`src/rtl/alu_pipe.sv`:
```
// Two-stage pipelined ALU with valid/ready handshakes, status flags and an accumulator.
// Stage 1 registers operands; stage 2 computes and holds the result until the sink takes it.
module alu_pipe #(
  parameter int unsigned WIDTH = 4
) (
  input  logic             clk,
  input  logic             rst_n,
  input  logic             in_valid,
  output logic             in_ready,
  input  logic [WIDTH-1:0] a,
  input  logic [WIDTH-1:0] b,
  input  logic [3:0]       op,
  input  logic             acc_clr,
  output logic             out_valid,
  input  logic             out_ready,
  output logic [WIDTH:0]   res,
  output logic             flag_z,
  output logic             flag_n,
  output logic             flag_v
);

  typedef enum logic [3:0] {
    OpAdd  = 4'h0, OpSub  = 4'h1, OpAnd  = 4'h2, OpOr   = 4'h3,
    OpNotA = 4'h4, OpNotB = 4'h5, OpShrA = 4'h6, OpShlA = 4'h7,
    OpXor  = 4'h8, OpShrB = 4'h9, OpShlB = 4'hA, OpIncA = 4'hB,
    OpIncB = 4'hC, OpDecA = 4'hD, OpDecB = 4'hE, OpAcc  = 4'hF
  } op_e;

  localparam logic [WIDTH-1:0] One = {{(WIDTH-1){1'b0}}, 1'b1};

  logic             s1_valid;
  logic [WIDTH-1:0] s1_a, s1_b;
  op_e              s1_op;

  logic             s2_valid;
  logic [WIDTH:0]   res_q;
  logic             z_q, n_q, v_q;
  logic [WIDTH-1:0] acc_q;

  logic             s1_adv, s2_adv;

  assign s2_adv   = !s2_valid || out_ready;
  assign s1_adv   = s1_valid && s2_adv;
  assign in_ready = !s1_valid || s2_adv;

  always_ff @(posedge clk or negedge rst_n) begin
    if (!rst_n) begin
      s1_valid <= 1'b0;
      s1_a     <= '0;
      s1_b     <= '0;
      s1_op    <= OpAdd;
    end else if (in_ready) begin
      s1_valid <= in_valid;
      if (in_valid) begin
        s1_a  <= a;
        s1_b  <= b;
        s1_op <= op_e'(op);
      end
    end
  end

  // Shared adder/subtractor: x/y pick the operands, the ACC base folds in a same-cycle clear.
  logic [WIDTH-1:0] acc_base, x, y;
  logic             do_sub, arith, alu_v;
  logic [WIDTH:0]   add_full, sub_full, alu_res;

  always_comb begin
    acc_base = acc_clr ? '0 : acc_q;
    x        = s1_a;
    y        = s1_b;
    do_sub   = 1'b0;
    arith    = 1'b0;
    case (s1_op)
      OpAdd:  arith = 1'b1;
      OpSub:  begin arith = 1'b1; do_sub = 1'b1; end
      OpIncA: begin arith = 1'b1; y = One; end
      OpIncB: begin arith = 1'b1; x = s1_b; y = One; end
      OpDecA: begin arith = 1'b1; do_sub = 1'b1; y = One; end
      OpDecB: begin arith = 1'b1; do_sub = 1'b1; x = s1_b; y = One; end
      OpAcc:  begin arith = 1'b1; x = acc_base; y = s1_a; end
      default: ;
    endcase

    add_full = {1'b0, x} + {1'b0, y};
    sub_full = {1'b0, x} - {1'b0, y};

    alu_v = 1'b0;
    if (arith) begin
      if (do_sub) alu_v = (x[WIDTH-1] != y[WIDTH-1]) && (sub_full[WIDTH-1] != x[WIDTH-1]);
      else        alu_v = (x[WIDTH-1] == y[WIDTH-1]) && (add_full[WIDTH-1] != x[WIDTH-1]);
    end

    alu_res = do_sub ? sub_full : add_full;
    case (s1_op)
      OpAnd:  alu_res = {1'b0, s1_a & s1_b};
      OpOr:   alu_res = {1'b0, s1_a | s1_b};
      OpXor:  alu_res = {1'b0, s1_a ^ s1_b};
      OpNotA: alu_res = {1'b0, ~s1_a};
      OpNotB: alu_res = {1'b0, ~s1_b};
      OpShrA: alu_res = {1'b0, s1_a >> 1};
      OpShlA: alu_res = {s1_a, 1'b0};
      OpShrB: alu_res = {1'b0, s1_b >> 1};
      OpShlB: alu_res = {s1_b, 1'b0};
      default: ;
    endcase
  end

  always_ff @(posedge clk or negedge rst_n) begin
    if (!rst_n) begin
      s2_valid <= 1'b0;
      res_q    <= '0;
      z_q      <= 1'b0;
      n_q      <= 1'b0;
      v_q      <= 1'b0;
    end else if (s2_adv) begin
      s2_valid <= s1_valid;
      if (s1_valid) begin
        res_q <= alu_res;
        z_q   <= (alu_res[WIDTH-1:0] == '0);
        n_q   <= alu_res[WIDTH-1];
        v_q   <= alu_v;
      end
    end
  end

  always_ff @(posedge clk or negedge rst_n) begin
    if (!rst_n) begin
      acc_q <= '0;
    end else if (s1_adv && s1_op == OpAcc) begin
      acc_q <= add_full[WIDTH-1:0];
    end else if (acc_clr) begin
      acc_q <= '0;
    end
  end

  assign out_valid = s2_valid;
  assign res       = res_q;
  assign flag_z    = z_q;
  assign flag_n    = n_q;
  assign flag_v    = v_q;

endmodule

```
`config.mk`:
```
export PLATFORM = asap7
export DESIGN_NAME = alu_pipe
export DESIGN_NICKNAME = d
export VERILOG_FILES = /design/src/rtl/alu_pipe.sv
export SDC_FILE = /design/constraint.sdc
export NUM_CORES = 1
export LEC_CHECK = 0
export ABC_AREA = 1
export BUFFER_PORTS_ARGS = -buffer_cell BUFx2_ASAP7_75t_R
export CAP_MARGIN = 20
export CORE_ASPECT_RATIO = 0.7
export CORE_UTILIZATION = 59
export CORNER = TC
export CTS_CLUSTER_DIAMETER = 8
export DETAILED_ROUTE_END_ITERATION = 6
export GPL_TIMING_DRIVEN = 0
export HOLD_SLACK_MARGIN = 10.0
export PLACE_DENSITY = 0.86
export SLEW_MARGIN = 10
export SYNTH_ARGS = -nofsm -noshare
export SYNTH_HDL_FRONTEND = slang
export SYNTH_SLANG_ARGS = --single-unit
export TNS_END_PERCENT = 30
```
`constraint.sdc`:
```
# times in ps, capacitances in fF
create_clock -name clk -period 490 [get_ports clk]
set_input_delay 98 -clock clk [delete_from_list [all_inputs] [get_ports clk]]
set_output_delay 98 -clock clk [all_outputs]
set_load 3 [all_outputs]
```
==> results by stage, run 1 <==
Cells and area:
- Relative to the synthesized area, the layout overhead comes to 14.0%.
- The number of nets at the end of the flow is between 300 and 400.
- For this run, the share of the core covered by cells in the final layout is 70.5%.
- The number of antenna repair diodes is 0.
- The number of fill cells is a little over 300.
- The post-route netlist has 22.2% of its cells at a drive strength greater than 1.
- After routing the design area is between 30 and 40 um^2.

Synthesis:
- The number of different library cells used by synthesis comes to 37.
- The share of Yosys cell area claimed by the top area cell type is between 20% and 30%.
- The share of the yosys chip area belonging to registers is just under 30%.
- Yosys attributes the largest share of cell area to DFFASRHQNx1 29%, NOR2x1 7.8%, AO21x1 6.5%.
- The synthesized design contains 25 register bits.
- The most common cell in the synthesized netlist is INVx1.
- For this run, the number of Yosys warnings is 1.
- The most used flip-flop cell after synthesis is DFFASRHQNx1.
- The cell count after synthesis is between 200 and 300.
- Sorting the synthesized cells by how often they occur yields 36 x INVx1, 29 x NOR2x1, 25 x DFFASRHQNx1.
- In this run the mean area of a mapped cell was about 0.12 um^2.
- The cell taking the most area after synthesis is DFFASRHQNx1.
- The share of synthesized registers carrying an async set or reset is between 90% and 100%.
- The synthesized netlist occupies a cell area of 32.3 um^2.

STA:
- For the pin with the worst max-slew slack, the measured transition is 110 ps.
- Setup repair after global routing left no endpoint under its margin.
- In this run the tightest slew margin relative to its limit is approximately 65%.
- The maximum clock skew at final layout is between 5 and 6 ps.
- The period utilization is between 90% and 100%.
- The setup TNS after final layout is 0 ps.
- The final count of pins violating max slew was 0.
- Setup violations remaining at the end of the flow were counted as 0.
- The time the worst path needs with I/O delays and setup is approximately 470 ps.
- The fmax is 2140 MHz.
- The hold violation count in the final report is 0.

Route:
- Dividing the detail-routed via count by the number of cells gives between 6 and 7.
- The top layer used by detailed routing is M5.
- After detailed routing, the average wire length per cell comes to 1.71 um.
- The DRC marker count from the first detailed-route iteration is 48.
- Detailed routing placed a total of roughly 80 um of wire on M4.
- The sum of M3 wire segment lengths after detailed routing is roughly 290 um.
- The post-detailed-route count of antenna-violating nets is 0.
- The aggregate routed wire length is slightly above 600 um.
- The post-route DRC violation count is 0.
- The M2 wire length is 231 um.
- The number of detailed-route iterations in the first pass is 4.
- Detailed routing inserted a total of around 2400 vias.

Run:
- The number of max-cap violations is 0.

Worst setup path:
- The highest fanout seen on the critical path is 10.
- At the worst endpoint, the arrival time is 502 ps.
- The worst setup path category is register to register.
- The type of element launching the critical path is a register.
- The startpoint identified for the worst register-to-register timing path is s1_op[0]$_DFFE_PN0P_.
- At the worst endpoint, the required time is about 520 ps.
- The category of the worst setup path capture point is a register.
- The first element of the critical path is s1_op[0]$_DFFE_PN0P_.

Placement:
- The placed cell area is between 30 and 40 um^2.
- Routability-driven placement finished with a final weighted congestion of just under 0.6.
- The HPWL after detailed placement is 513 um.
- The number of I/O port buffers is 26.

Clock network:
- After clock tree synthesis, the flow added hold-fix buffers numbering 0.
- TritonCTS built the clock tree.
- The count of H-tree levels built during CTS is 1.
- The tree built by TritonCTS fans out to 25 sinks.
- Counting along the longest clock path gives a buffer depth of 2.
- Post-CTS repair changed the size of 0 cells.
- For the worst-skew pair, the clock arrives at the later sink with an insertion delay of ~51 ps.
- Clock-pin slew was measured on the worst setup and hold paths at 43 ps.
- The clock root buffer is BUFx2.
- Buffers added to address setup during post-CTS repair amount to 0.
- The total CTS buffers is 3.

Floorplanning:
- The I/O pin total is 27.
- The x dimension of the die is ~11 um.
- The initialized floorplan defines 22 standard-cell rows.
- In this run the standard cell core region covers 52.3 um^2.
- The initial utilization of the core area, before any placement, comes to about three fifths.
- The die height is 8.19 um.
- The die covers 88.9 um^2.

Worst hold path:
- The worst hold path begins at out_ready.
- In this run the worst hold path is classified as input port to register.

Power:
- The total power density per cell area is roughly 6500 nW/um^2.
- Summed over all cells, the static leakage comes to about 25 nW.
- Across the VDD grid, the largest voltage drop is 2.85 mV.

Global route:
- The global-route wire length before repair is approximately 1.0 mm.
- Summed over all layers, the global routing overflow is 0.
- Entering global routing, the biggest net connects 26 pins.
- Global routing consumed, over all layers together, 8.87% of the routing resources.
- The number of global-route vias before repair is around 2200.

Run status:
- The run finished with clean final reports.
==> critical path, cell delays in order, from the launching register on <==
cell and delay [ps]:
DFFASRHQNx1 76, BUFx12f 28, NOR2x2 14, BUFx6f 26, OAI21x1 25, AOI22x1 38, XNOR2x1 40, AOI21x1 30
FAx1 85, OAI21x1 31, NAND3x1 17, NOR2x1 14, NAND2x1 11, OAI21x1 12
==> sequential cells by signal (all words and copies together) (netlist names) <==
signal / flops
s1_a: 4
flag_z: 1
s1_valid: 1
s1_b: 4
out_valid: 1
s1_op: 4
flag_v: 1
acc_q: 4
res: 5
==> layout by cell type, fill, tap and decap left out, types with 3 or more instances in the layout <==
master       synthesis  final
DFFASRHQNx1         25     25
NAND3x1             11     11
AND2x2              10     10
AOI21x1              8      8
INVx1               36     36
OR3x1               12     12
OAI21x1             15     15
AO21x1              24     24
AND3x1              19     19
INVx2                4      4
BUFx2                4     34
TIEHIx1              1     25
FAx1                 4      4
NOR2x2               3      3
AOI22x1              4      4
OA21x2               5      5
NOR2x1              29     29
NAND2x1             24     24
==> cell type report <==
class                           count  area (um^2)  share of cell area (%)
Buffer                              7        0.787                    2.14
Clock buffer                        4        0.292                   0.791
Inverter                           41         1.90                    5.14
Multi-Input combinational cell    188         20.1                    54.6
Sequential cell                    25         9.48                    25.7
Tap cell                           44         1.28                    3.48
Tie cell                           25         1.09                    2.97
Timing Repair Buffer               26         1.90                    5.14
==> per-stage QoR <==
stage / instances / setup WS [ps] / hold WS (ps) / power (W)
after floorplan: 286 / 79.0 / 56.4 / 0.000191
after global placement: 356 / 33.8 / 59.1 / 0.000214
after detailed placement: 356 / 28.4 / 58.7 / 0.000216
after CTS: 360 / 22.7 / 50.5 / 0.000242
after global routing: 360 / 2.33 / 49.6 / 0.000250
final: 360 / 22.8 / 50.1 / 0.000241
==> power by group <==
group	internal (W)	total, W	switching [W]
clock network	0.00000836	0.0000262	0.0000178
logic	0.0000552	0.000143	0.0000880
registers	0.0000619	0.0000712	0.00000927
total	0.000125	0.000241	0.000115
==> cell families (layout without fill, tap and decap cells) <==
kind of cell	count (synthesis)	after routing	synth area share [%]
compound gates	65	65	22.5
xor+xnor	3	3	1.53
fa+ha+maj	4	4	2.53
buf+inv	48	78	8.30
flops	25	25	29.3
other cells	1	25	0.135
simple gates	116	116	35.7
==> path summary, 6_finish.rpt <==
path                            depth (start not counted)                    end  slack [ps]
worst max register to register                         13     flag_z$_DFFE_PN0P_          23
worst min register to register                          1     res[4]$_DFFE_PN0P_          57
worst max-delay path                                   13     flag_z$_DFFE_PN0P_          23
max in group asynchronous                               1     acc_q[3]$_DFF_PN0_         406
worst min-delay path                                    2  out_valid$_DFFE_PN0P_          50
min in group asynchronous                               1     flag_v$_DFFE_PN0P_          53
==> metal layers <==
metal / vias up / track usage [%]
M1: 937 / -
M2: 1259 / 22.2
M3: 197 / 17.1
M4: 19 / 2.20
M5: 0 / 1.68
M6: 0 / 0
M7: - / 0
Power figures use the tool's default switching activity.
==> run 2: changes to the inputs <==
==> constraint.sdc (replaced) <==
# times in ps, capacitances in fF
create_clock -name clk -period 460 [get_ports clk]
set_input_delay 92 -clock clk [delete_from_list [all_inputs] [get_ports clk]]
set_output_delay 92 -clock clk [all_outputs]
set_load 3 [all_outputs]
==> results by stage, run 2 (same netlist as run 1, synthesis figures left out) <==
Run status:
- The flow ran to the end, and the final reports show no timing, DRC or antenna violations.

Worst setup path:
- The worst setup path is captured at a register.
- The sum of buffers and inverters on the critical path is 3 (+1).
- The type of element launching the critical path is a register.
- The length in cells of the worst reg-to-reg path is 16 (+3).
- The depth of the critical timing path with buffers and inverters included is 16 (+3).
- The delay contributed by the slowest stage of the critical path is 74 ps (-11 ps).
- In this design, the critical path's most frequently occurring cell is OAI21x1.
- The critical path in this run is classified as register to register.
- The highest fanout seen on the critical path is 10 (unchanged).
- The data required time at the worst endpoint is 495 ps (-30 ps).
- The startpoint identified for the worst register-to-register timing path is s1_op[0]$_DFFE_PN0P_.
- The slowest stage of the critical path belongs to the cell DFFASRHQNx1.
- The setup slack on the worst flop-to-flop path is 19 ps (-4 ps).
- The critical path arrival is 476 ps (-26 ps).
- The destination of the worst register-to-register timing path is flag_z$_DFFE_PN0P_.
- The family of cells with the greatest summed delay on the critical path is compound AO/OA/AOI/OAI gates.
- Traced cell by cell, the critical path runs through BUFx12f -> NOR2x2 -> BUFx6f -> OAI21x1 -> AOI22x1 -> BUFx3 -> NAND2x1 -> NAND2x1 -> OAI21x1 -> FAx1 -> OA21x2 -> OAI21x1 -> NAND3x1 -> NOR2x1 -> NAND2x1 -> OAI21x1.

Floorplanning:
- The core box area is 52.3 um^2 (unchanged).
- The die height is 8.19 um (unchanged).
- The I/O pin total was 27 (unchanged).
- The x dimension of the die is 10.8 um (unchanged).
- The die area came to 88.9 um^2 (unchanged).
- The effective utilization at floorplan is 61.8% (unchanged).
- The site row count was 22 (unchanged).

Worst hold path:
- The depth of the worst hold-timing path is 2 (unchanged).
- The class of the tightest hold or removal check is input port to register.
- The startpoint identified for the worst hold timing path is out_ready.
- The path with the worst hold slack has its endpoint at out_valid$_DFFE_PN0P_.

Cells and area:
- The number of antenna repair diodes is 0 (unchanged).
- The post-route non-filler standard cell count is 367 (+1.9%).
- From synthesis to final layout, the design area changed by 16.1%.
- The share of layout cells above drive strength 1 is 24.5% (+2.3 points).
- The top cell types in the final layout, fill and taps aside, are 35 x INVx1, 34 x BUFx2, 29 x NOR2x1.
- Leaving out fill and tap cells, the most frequent cell in the layout is INVx1.
- The final instance area came to 37.5 um^2 (+1.9%).
- The number of fill cells is 301 (-2.0%).
- The number of nets at the end of the flow is 345 (+2.1%).
- The flip-flop count of the largest register after layout is 5 (unchanged).

STA:
- The final count of pins violating max slew is 0 (unchanged).
- The actual slew at the worst max-slew pin is 111 ps (+0.801 ps).
- The time the worst path needs with I/O delays and setup is 441 ps (-26.2 ps).
- The worst slew slack as a fraction of its limit is 65.2% (-0.25 points).
- The final setup violation count is 0 (unchanged).
- The fmax is 2270 MHz (+5.9%).
- The period utilization came to 95.9% (+0.51 points).
- Setup repair after global routing left no endpoint under its margin.
- The maximum clock skew at final layout came to 4.79 ps (-0.472 ps).
- The hold violation count in the final report was 0 (unchanged).

Clock network:
- TritonCTS built the clock tree.
- In this run the clock root is driven by a BUFx2.
- The maximum buffer depth of the clock tree is 2 (unchanged).
- The clock insertion delay at the later pin of the skew report is 52 ps (about the same).
- The clock edge transition at the registers on the reported setup and hold paths came to 44 ps (about the same).
- The total CTS buffers is 3 (unchanged).
- The count of H-tree levels built during CTS is 1 (unchanged).
- The post-cts hold buffer count is 0 (unchanged).
- The sink count of the clock tree was 25 (unchanged).

Placement:
- The number of I/O port buffers is 26 (unchanged).
- The number of cells after detailed placement came to 356 (unchanged).
- The placed cell area is 36.6 um^2 (unchanged).
- The weighted congestion reported at the end of routability-driven placement is 0.593 (unchanged).
- The post-DP HPWL is 513 um (unchanged).

Global route:
- The leftover overflow at the end of global routing came to 0 (unchanged).
- The global routing usage summed across all routing layers is 8.88% (about the same).
- The number of global-route vias before repair is 2247 (+0.18%).
- The pin count of the biggest net entering global routing is 26 (unchanged).
- The global-route wire length before repair came to 1.04 mm (+0.19%).

Power:
- The net switching component of the power is 0.000126 W (+9.1%).
- The net switching share of the total power is 47.4% (-0.45 points).
- The cell leakage power is 25.7 nW (+3.6%).
- The fraction of power consumed by the clock network is 10.7% (-0.2 points).
- The peak ir drop on the vdd network was 3.06 mV (+7.4%).
- The total power density per cell area is 7060 nW/um^2 (+8.2%).
- The logic gate share of total power is 60.8% (+1.3 points).
- The share of total power in sequential cells came to 28.5% (-1.1 points).
- The cell-internal power is 0.000139 W (+11%).

Route:
- The M2 wire length came to 242 um (+4.8%).
- The detail-routed via count per cell is 6.74 (+0.53%).
- The average wire length per cell after detail routing was 1.75 um (+2.1%).
- The sum of M3 wire segment lengths after detailed routing came to 312 um (+7.6%).
- The via count of the routed design is 2472 (+2.5%).
- The DRC marker count from the first detailed-route iteration is 45 (-6.3%).
- The post-route DRC violation count is 0 (unchanged).
- The post-detailed-route count of antenna-violating nets came to 0 (unchanged).
- The aggregate routed wire length was 642 um (+4.1%).
- The number of detailed-route iterations in the first pass is 4 (unchanged).
- The routed length on M4 is 70 um (-13%).

Run:
- The number of max-cap violations is 0 (unchanged).
run 2: changes by cell type in the layout (fill, tap and decap cells not counted):
cell and change:
BUFx3 +7, NAND2x2 +1, NAND2x1 -1, INVx1 -1, INVx2 +1
run 2: per-stage QoR:
stage                     hold slack (ps)  util (%)  power (W)  setup WS [ps]  setup TNS [ps]
after floorplan                      56.4         -   0.000204           49.0               0
after global placement               59.1      69.9   0.000228           3.76               0
after detailed placement             58.7      69.9   0.000230          -1.57           -1.57
after CTS                            44.5      70.6   0.000260           8.09               0
after global routing                 43.6      71.8   0.000275           5.51               0
final                                43.6      71.8   0.000265           19.0               0
run 2: worst register-to-register path, stage by stage, from the launching register on:
cell	delay (ps)
DFFASRHQNx1	74
BUFx12f	26
NOR2x2	14
BUFx6f	27
OAI21x1	34
AOI22x1	33
BUFx3	28
NAND2x1	14
NAND2x1	12
OAI21x1	21
FAx1	48
OA21x2	31
OAI21x1	10
NAND3x1	16
NOR2x1	14
NAND2x1	11
OAI21x1	12
run 2: per-layer routing:
metal  share of wire [%]  vias to the layer above  GRT usage [%]
M6                     0                        0              0
M2                    38                     1316           22.3
M5                   2.3                        0           1.68
M4                    11                       17           2.20
M7                     0                        -              0
M3                    49                      188           17.1
M1                     -                      951              -
run 2: area by class of cell:
class	instances	area, um^2	area share, %
timing repair buffer	33	2.51	6.68
sequential	25	9.48	25.3
multi-input combinational	188	20.2	53.8
clock buffer	4	0.292	0.777
tap	44	1.28	3.42
buffer	7	0.787	2.10
inverter	41	1.91	5.09
tie	25	1.09	2.91
run 2: power by group through the flow:
| stage | Combinational, W | Clock (W) | Sequential [W] |
|---|---|---|---|
| after detailed placement | 0.000153 | 0 | 0.0000778 |
| after global placement | 0.000150 | 0 | 0.0000777 |
| after CTS | 0.000155 | 0.0000286 | 0.0000759 |
| after global routing | 0.000169 | 0.0000296 | 0.0000765 |
| final | 0.000161 | 0.0000284 | 0.0000756 |
| after floorplan | 0.000127 | 0 | 0.0000766 |
run 2: repair_timing:
item | in CTS | in global routing
pin swaps | 1 | 8
endpoints found under the setup margin | 1 | 1
setup buffers | 1 | 6
resized for setup | 0 | 2
run 2: worst max path at each step:
stage	startpoint	to	slack, ps
CTS	s1_op[0]$_DFFE_PN0P_	flag_z$_DFFE_PN0P_	8
floorplan	s1_op[3]$_DFFE_PN0P_	flag_z$_DFFE_PN0P_	49
detailed placement	s1_op[0]$_DFFE_PN0P_	flag_z$_DFFE_PN0P_	-2
global placement	s1_op[0]$_DFFE_PN0P_	flag_z$_DFFE_PN0P_	4
finish	s1_op[0]$_DFFE_PN0P_	flag_z$_DFFE_PN0P_	19
global route	s1_op[0]$_DFFE_PN0P_	flag_z$_DFFE_PN0P_	6
==> run 3: changes to the inputs <==
--- a/config.mk
+++ b/config.mk
@@ -11,6 +11,7 @@
 export CORE_ASPECT_RATIO = 0.7
 export CORE_UTILIZATION = 59
 export CORNER = TC
+export CTS_BUF_LIST = BUFx16f_ASAP7_75t_R
 export CTS_CLUSTER_DIAMETER = 8
 export DETAILED_ROUTE_END_ITERATION = 6
 export GPL_TIMING_DRIVEN = 0
==> results by stage, run 3 (same netlist as run 1, synthesis figures left out) <==
Cells and area:
- The post-route non-filler standard cell count is 364 (-0.82%).
- The number of fill cells came to 294 (-2.3%).
- The number of antenna repair diodes is 0 (unchanged).
- The final instance area came to 38.0 um^2 (+1.2%).
- The number of nets at the end of the flow is 342 (-0.87%).
- The utilization after layout is 72.6% (+0.84 points).
- The share of layout cells above drive strength 1 was 23.1% (-1.3 points).
- The top cell types in the final layout, fill and taps aside, are 37 x INVx1, 30 x BUFx2, 29 x NOR2x1.
- The flip-flop count of the largest register after layout is 5 (unchanged).
- The most common cell after layout, fill and taps aside is INVx1.
- Compared with the post-synthesis result, the final layout area differs by 17.5%.

Worst setup path:
- The category of the worst setup path capture point is a register.
- The first element of the critical path is s1_op[0]$_DFFE_PN0P_.
- The worst setup path category is register to register.
- The worst setup path is launched from a register.
- The data required time at the worst endpoint is 478 ps (-17 ps).
- The length in cells of the worst reg-to-reg path is 16 (unchanged).
- The launch point of the worst reg-to-reg path is s1_op[0]$_DFFE_PN0P_.
- The setup slack on the worst flop-to-flop path was 17 ps (-2 ps).
- The highest fanout seen on the critical path is 10 (unchanged).
- The critical path arrival was 462 ps (-14 ps).
- The destination of the worst register-to-register timing path is flag_z$_DFFE_PN0P_.

Global route:
- The global-route wire length before repair is 1.06 mm (+1.8%).
- The number of global-route vias before repair is 2234 (-0.58%).
- The global routing usage summed across all routing layers is 9.12% (+0.24 points).
- The leftover overflow at the end of global routing was 0 (unchanged).
- The pin count of the biggest net entering global routing is 26 (unchanged).

Route:
- The post-route DRC violation count is 0 (unchanged).
- The DRC marker count from the first detailed-route iteration is 34 (-24%).
- The via count of the routed design is 2428 (-1.8%).
- The aggregate routed wire length is 651 um (+1.4%).
- The sum of M3 wire segment lengths after detailed routing came to 322 um (+3.2%).
- The M2 wire length came to 244 um (+0.83%).
- The number of detailed-route iterations in the first pass was 2 (-2).
- The routed length on M4 came to 70 um (unchanged).
- The detail-routed via count per cell is 6.67 (-0.97%).
- The post-detailed-route count of antenna-violating nets was 0 (unchanged).
- The average wire length per cell after detail routing is 1.79 um (+2.2%).

STA:
- The hold violation count in the final report is 0 (unchanged).
- The final setup violation count came to 0 (unchanged).
- Setup repair after global routing left no endpoint under its margin.
- The maximum clock skew at final layout is 3.05 ps (-1.74 ps).
- The period utilization is 96.4% (+0.53 points).
- The fmax is 2260 MHz (-0.55%).
- The worst slew slack as a fraction of its limit was 65.3% (+0.066 points).
- The final count of pins violating max slew is 0 (unchanged).
- The time the worst path needs with I/O delays and setup is 443 ps (+2.44 ps).
- The actual slew at the worst max-slew pin is 111 ps (-0.211 ps).
- The setup TNS after final layout is 0 ps (unchanged).

Clock network:
- The count of H-tree levels built during CTS is 1 (unchanged).
- The maximum buffer depth of the clock tree is 2 (unchanged).
- The sink count of the clock tree was 25 (unchanged).
- The cell sitting at the root of the clock tree is a BUFx16f.
- The total CTS buffers was 3 (unchanged).
- The clock insertion delay at the later pin of the skew report is 38 ps (-14 ps).
- The clock edge transition at the registers on the reported setup and hold paths is 12 ps (-32 ps).
- The CTS tree is built.

Placement:
- The placed cell area is 36.6 um^2 (unchanged).
- The weighted congestion reported at the end of routability-driven placement is 0.593 (unchanged).
- The post-DP HPWL is 513 um (unchanged).
- The number of I/O port buffers is 26 (unchanged).
- The number of cells after detailed placement is 356 (unchanged).

Run:
- The number of max-cap violations was 0 (unchanged).

Power:
- The cell leakage power is 26.6 nW (+3.4%).
- The total power density per cell area is 8000 nW/um^2 (+13%).
- The peak ir drop on the vdd network is 5.04 mV (+65%).

Run status:
- The run finished with clean final reports.

Floorplanning:
- The x dimension of the die is 10.8 um (unchanged).
- The die height was 8.19 um (unchanged).
- The die area is 88.9 um^2 (unchanged).
- The I/O pin total is 27 (unchanged).
- The effective utilization at floorplan is 61.8% (unchanged).
- The core box area is 52.3 um^2 (unchanged).
- The site row count came to 22 (unchanged).

Worst hold path:
- The source of the worst hold timing path is res[4]$_DFFE_PN0P_.
- The depth of the worst hold-timing path is 1 (-1).
- The min-delay analysis places its worst path in the category register to register.
- The destination of the worst hold path is res[4]$_DFFE_PN0P_.
-- run 3: critical path, stage by stage (launching register included) --
cell         delay, ps
DFFASRHQNx1         65
BUFx12f             26
NOR2x2              14
BUFx6f              26
OAI21x1             33
AOI22x1             32
BUFx3               28
NAND2x1             14
NAND2x1             12
OAI21x1             25
FAx1                50
OA21x2              32
OAI21x1             10
NAND3x1             17
NOR2x1              14
NAND2x1             11
OAI21x1             12
-- run 3: through the flow --
step	power, W	hold WS (ps)	worst slack, ps
finish	0.000304	59.5	16.6
global placement	0.000228	59.1	3.76
global route	0.000314	60.4	1.60
detailed placement	0.000230	58.7	-1.57
floorplan	0.000204	56.4	49.0
CTS	0.000301	59.0	14.8
-- run 3: worst max path at each step --
stage	slack, ps	endpoint
floorplan	49	flag_z$_DFFE_PN0P_
global placement	4	flag_z$_DFFE_PN0P_
detailed placement	-2	flag_z$_DFFE_PN0P_
CTS	15	flag_z$_DFFE_PN0P_
global route	2	flag_z$_DFFE_PN0P_
finish	17	flag_z$_DFFE_PN0P_
-- run 3: power breakdown --
group          leakage (nW)  switching, W  internal, W
clock                  1.56     0.0000226    0.0000456
sequential             4.17    0.00000999    0.0000670
combinational          20.9     0.0000958    0.0000628
total                  26.6      0.000128     0.000175
-- run 3: what timing repair did --
action / 4_1_cts / 5_1_grt
setup endpoints to repair: 1 / 1
gates resized for setup: 0 / 1
hold buffers: 0 / 0
hold endpoints to repair: 0 / 0
setup buffers: 1 / 3
pin swaps: 1 / 4
-- run 3: cell type report --
type                    count  area [um^2]  area share, %
clock buffers               3        0.962           2.53
well taps                  44         1.28           3.38
repair buffers             30         2.25           5.91
plain buffers               7        0.787           2.07
inverters                  41         1.90           4.99
clock inverters             1       0.0437          0.115
multi-input cells         188         20.2           53.1
tie cells                  25         1.09           2.88
flip-flops and latches     25         9.48           25.0
-- run 3: per-layer routing --
layer	track usage [%]	vias to the layer above	share of wire [%]
M5	1.39	0	2.0
M1	-	945	-
M4	2.29	17	11
M3	18.0	162	49
M7	0	-	0
M6	0	0	0
M2	22.7	1304	37
